**config.mk**
```make
export PLATFORM = asap7
export DESIGN_NAME = avalon_frame_reader
export DESIGN_NICKNAME = d
export VERILOG_FILES = /design/src/rtl/avalon_frame_reader_pkg.sv /design/src/rtl/frame_reader_fifo.sv /design/src/rtl/avalon_frame_reader.sv
export SDC_FILE = /design/constraint.sdc
export NUM_CORES = 1
export LEC_CHECK = 0
export BUFFER_PORTS_ARGS = -buffer_cell BUFx2_ASAP7_75t_R
export CAP_MARGIN = 20
export CORE_AREA = 2.5 2.5 28.8 29
export CORNER = BC
export CTS_CLUSTER_SIZE = 25
export DETAILED_ROUTE_END_ITERATION = 8
export DIE_AREA = 0 0 31.3 31.5
export GPL_TIMING_DRIVEN = 0
export PLACE_DENSITY_LB_ADDON = 0.25
export SETUP_SLACK_MARGIN = 30.0
export SLEW_MARGIN = 20
export SYNTH_ARGS = -nofsm -noshare
export SYNTH_HDL_FRONTEND = slang
export SYNTH_HIERARCHICAL = 1
export SYNTH_MINIMUM_KEEP_SIZE = 0
export SYNTH_SLANG_ARGS = --single-unit
```
**constraint.sdc**
```tcl
# times in ps, capacitances in fF
create_clock -name iCLK -period 440 [get_ports iCLK]
set_input_delay 0 -clock iCLK [delete_from_list [all_inputs] [get_ports iCLK]]
set_output_delay 0 -clock iCLK [all_outputs]
set_load 0.5 [all_outputs]
```
**src/rtl/avalon_frame_reader_pkg.sv**
```systemverilog
// Shared definitions for the frame-buffer reader and its write-side counterpart.
// Pixel word layout is 0x00RRGGBB, one pixel per Avalon word, linear raster order.
package avalon_frame_reader_pkg;

  localparam int unsigned STATE_W = 2;
  localparam logic [STATE_W-1:0] ST_IDLE  = 2'd0;
  localparam logic [STATE_W-1:0] ST_ISSUE = 2'd1;
  localparam logic [STATE_W-1:0] ST_DRAIN = 2'd2;
  localparam logic [STATE_W-1:0] ST_DONE  = 2'd3;

  localparam int unsigned PIX_W = 24;

  // Field order fixes R at [23:16], G at [15:8], B at [7:0].
  typedef struct packed {
    logic [7:0] r;
    logic [7:0] g;
    logic [7:0] b;
  } rgb_t;

  function automatic int unsigned frame_pixels(input int unsigned h, input int unsigned v);
    return h * v;
  endfunction

endpackage

```
**src/rtl/frame_reader_fifo.sv**
```systemverilog
// Synchronous show-ahead FIFO with occupancy count; head entry is visible on rdata.
module frame_reader_fifo #(
  parameter int unsigned WIDTH = 24,
  parameter int unsigned DEPTH = 16
) (
  input  logic                       clk,
  input  logic                       rst,
  input  logic                       push,
  input  logic [WIDTH-1:0]           wdata,
  input  logic                       pop,
  output logic [WIDTH-1:0]           rdata,
  output logic                       empty,
  output logic [$clog2(DEPTH):0]     count
);

  localparam int unsigned PTR_W = $clog2(DEPTH);
  localparam int unsigned CNT_W = PTR_W + 1;

  logic [WIDTH-1:0] mem_q [DEPTH];
  logic [PTR_W-1:0] wr_q, wr_d, rd_q, rd_d;
  logic [CNT_W-1:0] cnt_q, cnt_d;
  logic             do_push, do_pop;

  // A pop on an empty FIFO is dropped; a push on a full FIFO is legal only alongside a pop.
  always_comb begin
    do_pop  = pop & (cnt_q != '0);
    do_push = push & ((cnt_q != CNT_W'(DEPTH)) | do_pop);
    wr_d    = wr_q + PTR_W'(do_push);
    rd_d    = rd_q + PTR_W'(do_pop);
    cnt_d   = cnt_q + CNT_W'(do_push) - CNT_W'(do_pop);
  end

  always_ff @(posedge clk) begin
    if (rst) begin
      wr_q  <= '0;
      rd_q  <= '0;
      cnt_q <= '0;
    end else begin
      wr_q  <= wr_d;
      rd_q  <= rd_d;
      cnt_q <= cnt_d;
    end
  end

  always_ff @(posedge clk) begin
    if (do_push) mem_q[wr_q] <= wdata;
  end

  assign rdata = mem_q[rd_q];
  assign empty = (cnt_q == '0);
  assign count = cnt_q;

endmodule

```
**src/rtl/avalon_frame_reader.sv**
```systemverilog
// Avalon-MM read master that streams one frame from the LPDDR2 frame buffer as pixels.
// Reads are credit-limited by FIFO space so returned data can always be stored.
module avalon_frame_reader
  import avalon_frame_reader_pkg::*;
#(
  parameter int unsigned ADDR_W     = 27,
  parameter int unsigned DATA_W     = 32,
  parameter int unsigned H_ACTIVE   = 1920,
  parameter int unsigned V_ACTIVE   = 1080,
  parameter int unsigned BASE_ADDR  = 0,
  parameter int unsigned FIFO_DEPTH = 16
) (
  input  logic              iCLK,
  input  logic              iRST,
  input  logic              local_init_done,
  input  logic              frame_start,
  input  logic              avl_waitrequest_n,
  output logic [ADDR_W-1:0] avl_address,
  output logic              avl_read,
  output logic              avl_burstbegin,
  input  logic [DATA_W-1:0] avl_readdata,
  input  logic              avl_readdatavalid,
  output logic [23:0]       pix_data,
  output logic              pix_valid,
  input  logic              pix_ready,
  output logic              pix_sof,
  output logic              pix_eol,
  output logic              busy,
  output logic              frame_done,
  output logic              err_unexpected
);

  localparam int unsigned FRAME_PIXELS = frame_pixels(H_ACTIVE, V_ACTIVE);
  localparam int unsigned CNT_W        = $clog2(FIFO_DEPTH) + 1;
  localparam int unsigned X_W          = (H_ACTIVE > 1) ? $clog2(H_ACTIVE) : 1;
  localparam int unsigned Y_W          = (V_ACTIVE > 1) ? $clog2(V_ACTIVE) : 1;
  localparam logic [ADDR_W-1:0] BASE       = ADDR_W'(BASE_ADDR);
  localparam logic [ADDR_W-1:0] LAST_ISSUE = ADDR_W'(FRAME_PIXELS - 1);

  logic [STATE_W-1:0] state_q, state_d;
  logic [ADDR_W-1:0]  addr_q, addr_d, issue_q, issue_d;
  logic               read_q, read_d, busy_q, busy_d, done_q, done_d, err_q, err_d;
  logic [CNT_W-1:0]   out_q, out_d;
  logic [X_W-1:0]     x_q, x_d;
  logic [Y_W-1:0]     y_q, y_d;

  logic [PIX_W-1:0]   fifo_rdata;
  logic               fifo_empty;
  logic [CNT_W-1:0]   fifo_count;
  logic               accept, push, pop, has_credit;
  logic [CNT_W:0]     credit_sum;
  rgb_t               head_px;
  logic               unused_readdata;

  assign unused_readdata = ^avl_readdata[DATA_W-1:PIX_W];

  frame_reader_fifo #(
    .WIDTH (PIX_W),
    .DEPTH (FIFO_DEPTH)
  ) u_fifo (
    .clk   (iCLK),
    .rst   (iRST),
    .push  (push),
    .wdata (avl_readdata[PIX_W-1:0]),
    .pop   (pop),
    .rdata (fifo_rdata),
    .empty (fifo_empty),
    .count (fifo_count)
  );

  // Handshakes and read credit; credit looks at occupancy after this cycle's updates.
  always_comb begin
    accept     = read_q & avl_waitrequest_n;
    push       = avl_readdatavalid & (out_q != '0);
    pop        = ~fifo_empty & pix_ready;
    out_d      = out_q + CNT_W'(accept) - CNT_W'(push);
    credit_sum = (CNT_W+1)'(out_d) + (CNT_W+1)'(fifo_count)
               + (CNT_W+1)'(push) - (CNT_W+1)'(pop);
    has_credit = credit_sum < (CNT_W+1)'(FIFO_DEPTH);
    err_d      = err_q | (avl_readdatavalid & (out_q == '0));
  end

  always_comb begin
    state_d = state_q;
    addr_d  = addr_q;
    issue_d = issue_q;
    read_d  = read_q;
    busy_d  = busy_q;
    done_d  = 1'b0;
    case (state_q)
      ST_IDLE: begin
        if (frame_start && local_init_done) begin
          state_d = ST_ISSUE;
          read_d  = 1'b1;
          busy_d  = 1'b1;
          issue_d = '0;
          addr_d  = BASE;
        end
      end
      ST_ISSUE: begin
        if (accept) begin
          addr_d  = addr_q + ADDR_W'(1);
          issue_d = issue_q + ADDR_W'(1);
          if (issue_q == LAST_ISSUE) begin
            state_d = ST_DRAIN;
            read_d  = 1'b0;
          end else begin
            read_d = has_credit;
          end
        end else if (!read_q) begin
          read_d = has_credit;
        end
      end
      ST_DRAIN: begin
        if ((out_q == '0) && fifo_empty) begin
          state_d = ST_DONE;
          done_d  = 1'b1;
          busy_d  = 1'b0;
          addr_d  = BASE;
        end
      end
      ST_DONE: state_d = ST_IDLE;
      default: state_d = ST_IDLE;
    endcase
  end

  // Raster position of the FIFO head pixel.
  always_comb begin
    x_d = x_q;
    y_d = y_q;
    if (pop) begin
      if (x_q == X_W'(H_ACTIVE - 1)) begin
        x_d = '0;
        y_d = (y_q == Y_W'(V_ACTIVE - 1)) ? '0 : y_q + Y_W'(1);
      end else begin
        x_d = x_q + X_W'(1);
      end
    end
  end

  always_ff @(posedge iCLK) begin
    if (iRST) begin
      state_q <= ST_IDLE;
      addr_q  <= BASE;
      issue_q <= '0;
      read_q  <= 1'b0;
      busy_q  <= 1'b0;
      done_q  <= 1'b0;
      err_q   <= 1'b0;
      out_q   <= '0;
      x_q     <= '0;
      y_q     <= '0;
    end else begin
      state_q <= state_d;
      addr_q  <= addr_d;
      issue_q <= issue_d;
      read_q  <= read_d;
      busy_q  <= busy_d;
      done_q  <= done_d;
      err_q   <= err_d;
      out_q   <= out_d;
      x_q     <= x_d;
      y_q     <= y_d;
    end
  end

  assign head_px        = rgb_t'(fifo_rdata);
  assign avl_address    = addr_q;
  assign avl_read       = read_q;
  assign avl_burstbegin = read_q;
  assign pix_valid      = ~fifo_empty;
  assign pix_data       = fifo_empty ? '0 : {head_px.r, head_px.g, head_px.b};
  assign pix_sof        = pix_valid & (x_q == '0) & (y_q == '0);
  assign pix_eol        = pix_valid & (x_q == X_W'(H_ACTIVE - 1));
  assign busy           = busy_q;
  assign frame_done     = done_q;
  assign err_unexpected = err_q;

endmodule

```
==> run summary, run 1 <==
Walking the worst path, the cells encountered are BUFx3 -> AND5x2 -> INVx2 -> NAND2x1 -> INVx1 -> NOR2x2 -> AOI211x1 -> BUFx2 -> NAND2x1 -> BUFx2 -> AO21x1 -> BUFx2. The tools report the final setup violation count as 0. After synthesis, the mean cell area works out to 0.1234 µm².

The smallest clock period supported by the final layout is computed as 399.8 ps. The cell leakage power is 259.9 nW. After synthesis, the cell types taking the most area are DFFHQNx1, AO21x1, AND3x1, OA211x2, NAND2x1. Post-CTS timing repair inserted 0 buffers for setup. For this block, the routed nets add up to 9422 µm of wire.

The logs give 0 for the remaining global-route overflow and 504 ps for the required time of the critical path. The logs give 3233 µm for the M2 routed wirelength after detailed routing and 8.433 ps for the clock skew. The routability congestion estimate was 0.6076; the initial DRC count was 656. The cell row count is 97. The logs give 7.727 mV for the worst ir drop on vdd and 986.0 µm² for the area of the die. The clock drives 484 sinks. The root buffer selected by CTS is BUFx8. After the last flow step, the layout net total stands at 3,115. The number of fill cells came out at 3,494.

The source of the worst hold timing path is avl_waitrequest_n. Clock-pin transition on the worst setup and hold timing paths: 21 ps. The run gives 7122 µm as the half-perimeter wire length after detailed placement. For the portion of the post-synthesis area used by sequential elements, the log shows 41.23%. Power spread over the standard cell area amounts to 15,470 mW/mm². Wire segments on M3 add up to 4762 µm in the final route.

The detail route stage leaves a number of antenna-violating nets equal to 0. The die height was 31.50 µm; the initial cell density of the core was 49.80%. The logs give 77 ps for the clock latency on the worst-skew pair and 5.922 mW for the total chip power.

The first global-routing pass estimated 13,740 µm of wire. The run gives 382.7 µm² as the post-layout instance area. The reg-to-reg startpoint was u_fifo/count[2]. The tools report the worst reg-to-reg setup slack as 40 ps. The tools report the startpoint kind of the worst setup timing path as a register. Via count of the first global-routing pass: 23,750.

TritonCTS built the clock tree. The number of antenna repair diodes was 0. For this run, the leading register cell type out of synthesis is DFFHQNx1. The tools report the final hold violation count as 0. The share of final-layout standard cells stronger than drive strength 1 is 31.04%, and the proportion of synthesized flip-flops having asynchronous set or reset is 0%.

The average wire length per cell after detail routing came out at 2.824 µm. The path class of the tightest hold or removal check is primary input to register. The count of buffers added on input and output ports is 88. The transition time at the pin with the least slew margin came out at 71.81 ps.

Summed over all nets, wire length on M4 after detailed routing comes to 1130 µm. Timing would allow up to 2501 MHz. Setup repair after global routing left no endpoint under its margin. The portion of synthesized cell area occupied by the leading cell type works out to 41.23%.

The synthesis warning total is 33. Along the worst path, the maximum fanout reaches 12. For the number of cells produced by synthesis, the log shows 2,773. Relative slew slack: 77.56%. The setup TNS was 0 ps; the largest net degree at the start of global routing was 26. DFFHQNx1 is the most common cell in the netlist. When the netlist entered floorplanning its net count stood at 2,814. The logs give 0 for the max-slew violation count and 687.3 µm² for the area of the core. Tracing the worst setup path back leads to its startpoint at u_fifo/count[2]. In the finished design, the share of the clock period the worst path needs comes to 90.87%. The number of clock buffers added by TritonCTS is 26.

Horizontal die dimension: 31.30 µm. After detailed routing, the number of remaining DRC violations is 0. In the global route stage, overall resource usage came out at 11.00%. For the core occupancy in the finished layout, the log shows 55.68%. In this design, the stage delay of the slowest critical-path cell is 50 ps.

The synthesis-stage register bit count works out to 484. Data arrives at the worst endpoint at 464 ps. The type of the setup path with the least slack is register to register.

Across the run, the number of max-cap violations was 0. The post-synthesis cell type with the largest combined area was DFFHQNx1. The flow ran to the end, and the final reports show no timing, DRC or antenna violations. Counting along the longest clock path gives a buffer depth of 3. The tools report the type of destination of the critical path as a register.

In the routed layout, each cell is associated on average with a via count of 8.078. The mapped netlist covers 342.3 µm². The first detailed-routing pass took 5 iterations.

In this design, the critical path's most frequently occurring cell is BUFx2. The depth of the CTS H-tree was 1; the number of primary I/O pins was 98. The count of cell types in the netlist is 39. The post-synthesis to final-layout area growth is 11.81%. Ranked by instance count, the synthesized netlist is headed by DFFHQNx1, AO21x1, INVx1, AND3x1, NAND2x1. The run gives 26,950 as the total via count in the routed design. Cell type of the slowest stage on the worst timing path: AND5x2. Summing all placed instances gives a cell area of 355.8 µm².
-- metrics by stage --
step | hold slack [ps] | cells | worst slack (ps)
floorplan | -5.266 | 2773 | 75.70
detailed placement | 14.42 | 3104 | -16.88
CTS | 0.3008 | 3336 | 36.30
global route | 2.609 | 3336 | 32.61
finish | 3.491 | 3336 | 40.16
global placement | 14.97 | 3104 | -10.13
-- placed cells by master, fill, tap and decap left out, types with 2 or more instances in the layout --
cell type	count
FAx1	2
BUFx4f	7
BUFx24	6
OA33x2	40
OR2x2	25
OR3x1	52
OR4x1	28
BUFx3	24
AND2x2	90
XNOR2x1	3
AO21x2	3
XOR2x2	17
AND3x1	279
OA211x2	198
OA21x2	9
BUFx6f	11
AOI211x1	9
AOI21x1	153
OAI21x1	20
BUFx8	3
NOR2x1	49
INVx6	2
BUFx12	4
NAND2x1	229
OR5x1	15
AND4x1	10
DFFHQNx1	484
BUFx2	467
BUFx16f	24
AO21x1	414
INVx1	373
NAND2x2	5
AND5x2	2
XNOR2x2	15
NOR3x1	3
AND5x1	6
-- final cells by class --
type,count,area (µm²),share of cell area (%)
Buffer,230,18.01,4.705
Sequential cell,484,141.1,36.88
Clock inverter,4,0.7436,0.1943
Timing Repair Buffer,273,19.90,5.200
Multi-Input combinational cell,1685,167.0,43.65
Tap cell,243,7.086,1.851
Inverter,374,16.37,4.278
Clock buffer,43,12.44,3.250
-- layer usage --
| metal | global-route usage (%) | part of all wire [%] |
|---|---|---|
| M5 | 2.065 | 3.0 |
| M2 | 24.98 | 34 |
| M7 | 0 | 0.064 |
| M6 | 0 | 0.064 |
| M3 | 23.86 | 51 |
| M4 | 2.060 | 12 |
-- worst max-delay path: cells and delay by family (launching register included) --
family,cells,cell delay [ps]
AOI/OAI and AO/OA,2,48
buffers and inverters,6,154
DFF,1,38
and+or+nand+nor,4,133
-- timing repair --
item,in CTS,in global routing
hold endpoints to repair,435,0
resized for setup,2,1
endpoints found under the setup margin,372,13
hold buffers,185,0
-- report_power, final --
group          total [mW]  internal, mW  switching (mW)
sequential           2.24          2.07           0.168
clock                1.44         0.816           0.626
combinational        2.24          1.09            1.15
-- final timing paths --
| check | end | depth (start not counted) |
|---|---|---|
| worst max-delay path | u_fifo/mem_q[8][10] | 12 |
| worst min-delay path | out_q[0] | 6 |
| worst max register to register | u_fifo/mem_q[8][10] | 12 |
| worst min register to register | issue_q[8] | 1 |
-- kinds of logic after synthesis --
| logic type | Yosys count | synth area share [%] |
|---|---|---|
| AOI/OAI and AO/OA | 851 | 25.99 |
| xor gates and xnor gates | 35 | 1.653 |
| adders and majority gates | 2 | 0.1193 |
| buffers and inverters | 604 | 10.04 |
| DFF | 484 | 41.23 |
| and+or+nand+nor | 797 | 20.97 |
-- state kept, by name, indices dropped and copies added, names as in the netlist --
signal / cells
avl_address: 27
avl_burstbegin: 1
y_q: 11
out_q: 5
err_unexpected: 1
busy: 1
frame_done: 1
u_fifo/rd_q: 4
u_fifo/wr_q: 4
x_q: 11
u_fifo/count: 5
issue_q: 27
state_q: 2
u_fifo/mem_q: 384
Power figures use the tool's default switching activity.
==> inputs of run 2 (changes only) <==
--- a/config.mk
+++ b/config.mk
@@ -9,6 +9,7 @@
 export CAP_MARGIN = 20
 export CORE_AREA = 2.5 2.5 28.8 29
 export CORNER = BC
+export CTS_BUF_LIST = BUFx8_ASAP7_75t_R
 export CTS_CLUSTER_SIZE = 25
 export DETAILED_ROUTE_END_ITERATION = 8
 export DIE_AREA = 0 0 31.3 31.5
==> run summary, run 2 (synthesized netlist as in run 1, its figures left out) <==
The run gives 68 ps as the clock latency on the worst-skew pair. For the number of antenna repair diodes, the log shows 0. Static timing analysis puts the maximum clock frequency at 2514 MHz.

Top register by number of flip-flops: u_fifo/mem_q. The die is 31.30 µm wide. The signal on the critical path passes through AND5x2 -> INVx2 -> NAND2x1 -> INVx1 -> NOR2x2 -> AOI211x1 -> BUFx2 -> NAND2x1 -> BUFx2 -> AO21x1 -> BUFx2. For the worst setup path, the data arrival time is 457 ps. Worst min-delay path category: primary input to register. The worst pin sits at a relative slew slack of 77.91%. The number of cells on the worst reg-to-reg path is 11. Entering global routing, the biggest net connects 14 pins.

CTS placed an instance of BUFx8 at the clock tree root. The flip-flop count of the largest register after layout is 384, and the cell count along the critical path is 11. The worst-path maximum fanout is 12. Summed over all layers, the routed wires come to 9470 µm. The filler cells instantiated in the layout total 3,505.

The worst hold slack after final layout is 6.459 ps. The worst setup path is of the register to register kind. Via density per instance: 8.028.

The number of primary I/O pins came out at 98. Cells fill 55.75% of the core in the end. The number of routed nets with antenna violations was 0. The first detailed-routing pass took 4 iterations. The floorplan step defined a core boundary enclosing 687.3 µm². The cell row count is 97. STA puts the critical path data required time at 500 ps. After routing the design area is 383.2 µm². Across the run, the number of max-cap violations was 0.

TritonCTS built the clock tree. Final setup violation count: 0. The number of instances on the worst hold path is 7.

The largest stage delay on the critical path came out at 53 ps. The kind of cell adding the most delay to the critical path is simple AND/OR/NAND/NOR gates. After layout, the worst path uses 90.41% of the clock period.

Leaving out fill and tap cells, the most frequent cell in the layout is DFFHQNx1. The tools report the clock skew as 4.555 ps. The run finished with clean final reports. The remaining global-route overflow is 0, and the initial cell density of the core is 49.80%. Dividing total power by cell area gives a power density of 15,430 mW/mm². Final hold violation count: 0.

The max-slew violation count is 0. Setup repair after global routing left no endpoint under its margin. Startpoint kind of the worst setup timing path: a register. The logs give 56 for the number of buffers added by the clock tree synthesis step and 2 for the depth of the CTS H-tree. The cell type of the slowest stage on the worst timing path is AND5x2. The via count of the first global-routing pass is 24,030, and the post-synthesis to final-layout area growth is 11.94%.

Count of clock tree sinks: 484. After detailed placement, the total cell area comes to 355.8 µm². The worst register-to-register path has a setup slack of 42 ps. Input and output buffers added on the ports amount to 88.

For this run, design rule violations remaining after detail routing come to 0. Together, buffers and inverters on the worst path number 5. The cell that appears most often on the critical path is BUFx2. Cell leakage power: 258.5 nW. The top cell types in the final layout, fill and taps aside, are DFFHQNx1, BUFx2, AO21x1, INVx1, AND3x1.

The first routing iteration left 685 violations. The worst-case clock buffer depth came out at 3. After the last flow step, the layout net total stands at 3,130. Across every metal layer, demand over resource in global routing totals 11.10%. The transition time at the pin with the least slew margin was 70.68 ps.

The share of final-layout standard cells stronger than drive strength 1 is 31.23%, and the total via count in the routed design is 27,120. Routability-driven placement finished with a final weighted congestion of 0.6076. STA classifies the critical path endpoint as a register. The half-perimeter wire length after detailed placement is 7122 µm, and the die height is 31.50 µm.

The clock-pin transition on the worst setup and hold timing paths works out to 12 ps. The worst-case IR drop observed on VDD is 6.965 mV. For the finished layout, the period the worst path requires is 397.8 ps. The die covers 986.0 µm². The run gives 13,820 µm as the global-route wire length before repair. After detailed routing, the average wire length per cell comes to 2.803 µm.
-- run 2: changes by cell type in the layout (fill, tap and decap cells not counted), sizes merged --
cell,previous run,this run
INV,377,401
CKINVDC,1,0
BUF,546,565
-- run 2: final cells by class --
type / count / area, µm² / area share, %
Multi-Input combinational cell: 1685 / 167.0 / 43.59
Sequential cell: 484 / 141.1 / 36.83
Timing Repair Buffer: 258 / 18.81 / 4.908
Buffer: 230 / 18.01 / 4.699
Inverter: 374 / 16.37 / 4.273
Clock buffer: 77 / 13.47 / 3.516
Tap cell: 243 / 7.086 / 1.849
Clock inverter: 27 / 1.268 / 0.3310
-- run 2: stage by stage --
stage	TNS, ps	std cells	setup slack, ps	power, mW
after floorplan	0	2773	75.70	4.043
after global placement	-376.1	3104	-10.13	4.448
after detailed placement	-925.4	3104	-16.88	4.472
after CTS	0	3378	39.44	5.885
after global routing	0	3378	35.29	6.044
final	0	3378	42.18	5.914
-- run 2: path summary, 6_finish.rpt --
path                      from                  to
max reg2reg    u_fifo/count[1]  u_fifo/mem_q[8][4]
min          avl_readdatavalid      err_unexpected
min reg2reg         issue_q[8]          issue_q[8]
max            u_fifo/count[1]  u_fifo/mem_q[8][4]
-- run 2: metal layers --
metal	share of wire [%]	routed length, µm	global-route usage (%)
M6	0.042	4	0
M3	50	4772	23.99
M2	34	3226	24.90
M7	0	0	0
M5	2.9	276	2.188
M4	13	1190	2.424
-- run 2: what timing repair did --
item,CTS,global route
resized for setup,2,1
hold buffers,170,0
hold endpoints to repair,425,0
setup endpoints to repair,365,5
setup buffers,0,0
-- run 2: worst register-to-register path: stages, from the launching register on --
cell	delay [ps]
DFFHQNx1	52
AND5x2	53
INVx2	36
NAND2x1	29
INVx1	27
NOR2x2	28
AOI211x1	34
BUFx2	35
NAND2x1	32
BUFx2	31
AO21x1	20
BUFx2	12
-- run 2: where the power goes --
group | switching (mW) | internal, mW
combinational | 1.16 | 1.09
sequential | 0.168 | 2.08
clock | 0.616 | 0.799
total | 1.95 | 3.97
==> inputs of run 3 (changes only) <==
==> constraint.sdc (replaced) <==
# times in ps, capacitances in fF
create_clock -name iCLK -period 403 [get_ports iCLK]
set_input_delay 0 -clock iCLK [delete_from_list [all_inputs] [get_ports iCLK]]
set_output_delay 0 -clock iCLK [all_outputs]
set_load 0.5 [all_outputs]
==> run summary, run 3 (synthesized netlist as in run 1, its figures left out) <==
The flow ran to the end, and the final reports show no timing, DRC or antenna violations. In this run the cell area measured after placement is 355.8 µm². Global routing used 24.95% of the available M2 tracks. The worst register-to-register path has a depth of 12. The tools report the internal cell power as 4.352 mW. The routability congestion estimate is 0.6076, and the via density per instance is 8.017. The count of clock tree sinks is 484, and the switching power is 2.130 mW. Max-slew violation count: 0.

The worst-path maximum fanout was 6; the average wire length per cell after detail routing was 2.802 µm. Compared with the post-synthesis result, the final layout area differs by 12.13%. The library cell used most frequently in the layout, excluding fill and tap cells, is DFFHQNx1. The number of routed nets with antenna violations was 0; the wire length on M4 was 1180 µm.

In this run the tool buffered the top-level ports with 88 buffer cells. Excluding fillers, the count of instances in the completed layout stands at 3,384. In this run switching power makes up 32.86% of total power.

The horizontal die dimension is 31.30 µm, and the core occupancy in the finished layout is 55.84%. The library cells used most frequently in the layout, excluding fill and tap cells, are DFFHQNx1, BUFx2, AO21x1, INVx1, AND3x1. The tools report the cell leakage power as 259.2 nW.

In this run the worst setup path terminates at avl_burstbegin. For this run, the post-layout net count is 3,136. The first TritonRoute pass finished after 4 iterations. The number of clock buffers added by TritonCTS is 56. After detailed routing, the number of remaining DRC violations is 0. The cell count after placement was 3,104. The tools report the terminus of the critical flop-to-flop path as avl_burstbegin. The global routing usage on M3 is 23.99%. The global routing usage on M4 is 2.424%.

STA puts the critical path data required time at 467 ps. In this run the worst setup path begins at out_q[3]. Startpoint kind of the worst setup timing path: a register. The logs give 0 for the number of antenna repair diodes and 4762 µm for the M3 layer wire length in the routed design. Once the floorplan was initialized, standard cells occupied 49.80% of the core. For the half-perimeter wire length after detailed placement, the log shows 7122 µm.

In this run the deepest clock path goes through 3 buffers. Flip-flop count of the largest register after layout: 384. Between clock sinks in the finished design, the worst skew comes to 4.702 ps.

Global-route wire length before repair: 13,830 µm. The total routed wirelength is 9481 µm, and the clock latency on the worst-skew pair is 68 ps. Setup violations remaining at the end of the flow were counted as 0. After routing the design area is 383.8 µm². The die height was 31.50 µm; the M2 routed wirelength after detailed routing was 3249 µm. Entering global routing, the biggest net connects 14 pins. After global routing the overflow that remains totals 0. The power share of the sequential group was 37.8%; the number of violations of the max-capacitance limit was 0.

Across every metal layer, demand over resource in global routing totals 11.11%. By startpoint and endpoint, the worst setup path is classified as register to register. The tools report the via count of the first global-routing pass as 24,040. The clock network is responsible for 23.8% of the overall power. Setup repair after global routing could not meet its margin everywhere. The run gives 7.610 mV as the worst ir drop on vdd. The logs give 986.0 µm² for the area of the die and 687.3 µm² for the area of the core. The total via count in the routed design is 27,130, and the depth of the CTS H-tree is 2.

Final hold violation count: 0. Clock tree synthesis selected as its root buffer the cell BUFx8. For the relative slew slack, the log shows 77.63%. For the setup TNS, the log shows 0 ps. The clock-pin transition on the worst setup and hold timing paths works out to 11 ps.

The worst path in the final design needs a cycle of 368.0 ps, including I/O delays and setup. At the worst endpoint, the arrival time is 432 ps. STA classifies the critical path endpoint as a register. The reg-to-reg startpoint was out_q[3]. In this run the core area contains 97 standard-cell rows. TritonCTS built the clock tree. The worst reg-to-reg setup slack came out at 35 ps. M2 is the most crowded layer.

Worst min-delay path category: primary input to register. Transition time at the pin with the least slew margin: 71.58 ps. Power comes to 6.482 mW. Share of final-layout standard cells stronger than drive strength 1: 31.42%.

During I/O placement, the number of pins put on the boundary was 98. The first routing iteration left 721 violations. The top register by number of flip-flops was u_fifo/mem_q. The cell area power density is 16,890 mW/mm². The share of total power in combinational logic is 38.3%, and the final worst-path cycle share is 91.31%.

The timing-limited maximum frequency came out at 2718 MHz.
## run 3: cell count changes in the layout (fill, tap and decap cells not counted), sizes merged
cell,before,now
BUF,565,571
## run 3: metal layers
metal,vias up,part of all wire (%)
M2,14650,34
M1,10060,-
M3,2126,50
M4,291,12
M7,-,0
M5,0,3.1
M6,0,0
## run 3: through the flow
stage                     worst slack (ps)  hold WS, ps
final                                35.03        6.440
after global routing                 28.45        2.185
after CTS                            36.46      0.02605
after detailed placement            -53.88        14.42
after global placement              -47.13        14.97
after floorplan                      38.70       -5.266
## run 3: power by group through the flow
stage | registers (mW) | logic (mW) | clock network (mW)
3_5_place_dp | 2.51 | 2.37 | 0
4_1_cts | 2.45 | 2.46 | 1.54
6_report | 2.45 | 2.48 | 1.55
3_3_place_gp | 2.51 | 2.35 | 0
2_1_floorplan | 2.49 | 1.92 | 0
5_1_grt | 2.46 | 2.56 | 1.60
## run 3: how the worst min path moves through the flow
stage / startpoint / endpoint / slack, ps / cells past startpoint
global route: avl_readdatavalid / err_unexpected / 2 / 7
finish: avl_readdatavalid / err_unexpected / 6 / 7
floorplan: iRST / u_fifo/wr_q[3] / -5 / 1
global placement: iRST / u_fifo/wr_q[3] / 15 / 2
detailed placement: iRST / u_fifo/wr_q[3] / 14 / 2
CTS: avl_readdatavalid / err_unexpected / 0.03 / 7
## run 3: timing repair
action,CTS,global route
gates resized for setup,4,3
hold buffers,171,0
endpoints found under the setup margin,394,3
hold endpoints to repair,425,0
pin swaps,1,1
setup buffers,3,2
## run 3: final cells by class
type                       count  area [µm²]
clock inverter                27       1.268
fill                        3506       303.5
buffer                       230       18.02
multi-input combinational   1685       167.0
clock buffer                  77       13.47
tap                          243       7.086
inverter                     374       16.40
sequential                   484       141.1
timing repair buffer         264       19.38
## run 3: critical path, stage by stage, from the launching register on
cell	delay, ps
DFFHQNx1	52
AND5x2	41
AOI211x1	22
OAI21x1	21
FAx1	48
OR2x2	26
OR2x2	17
OA21x2	16
OR4x1	25
OA211x2	30
AND5x1	22
OR4x1	26
AND4x1	13
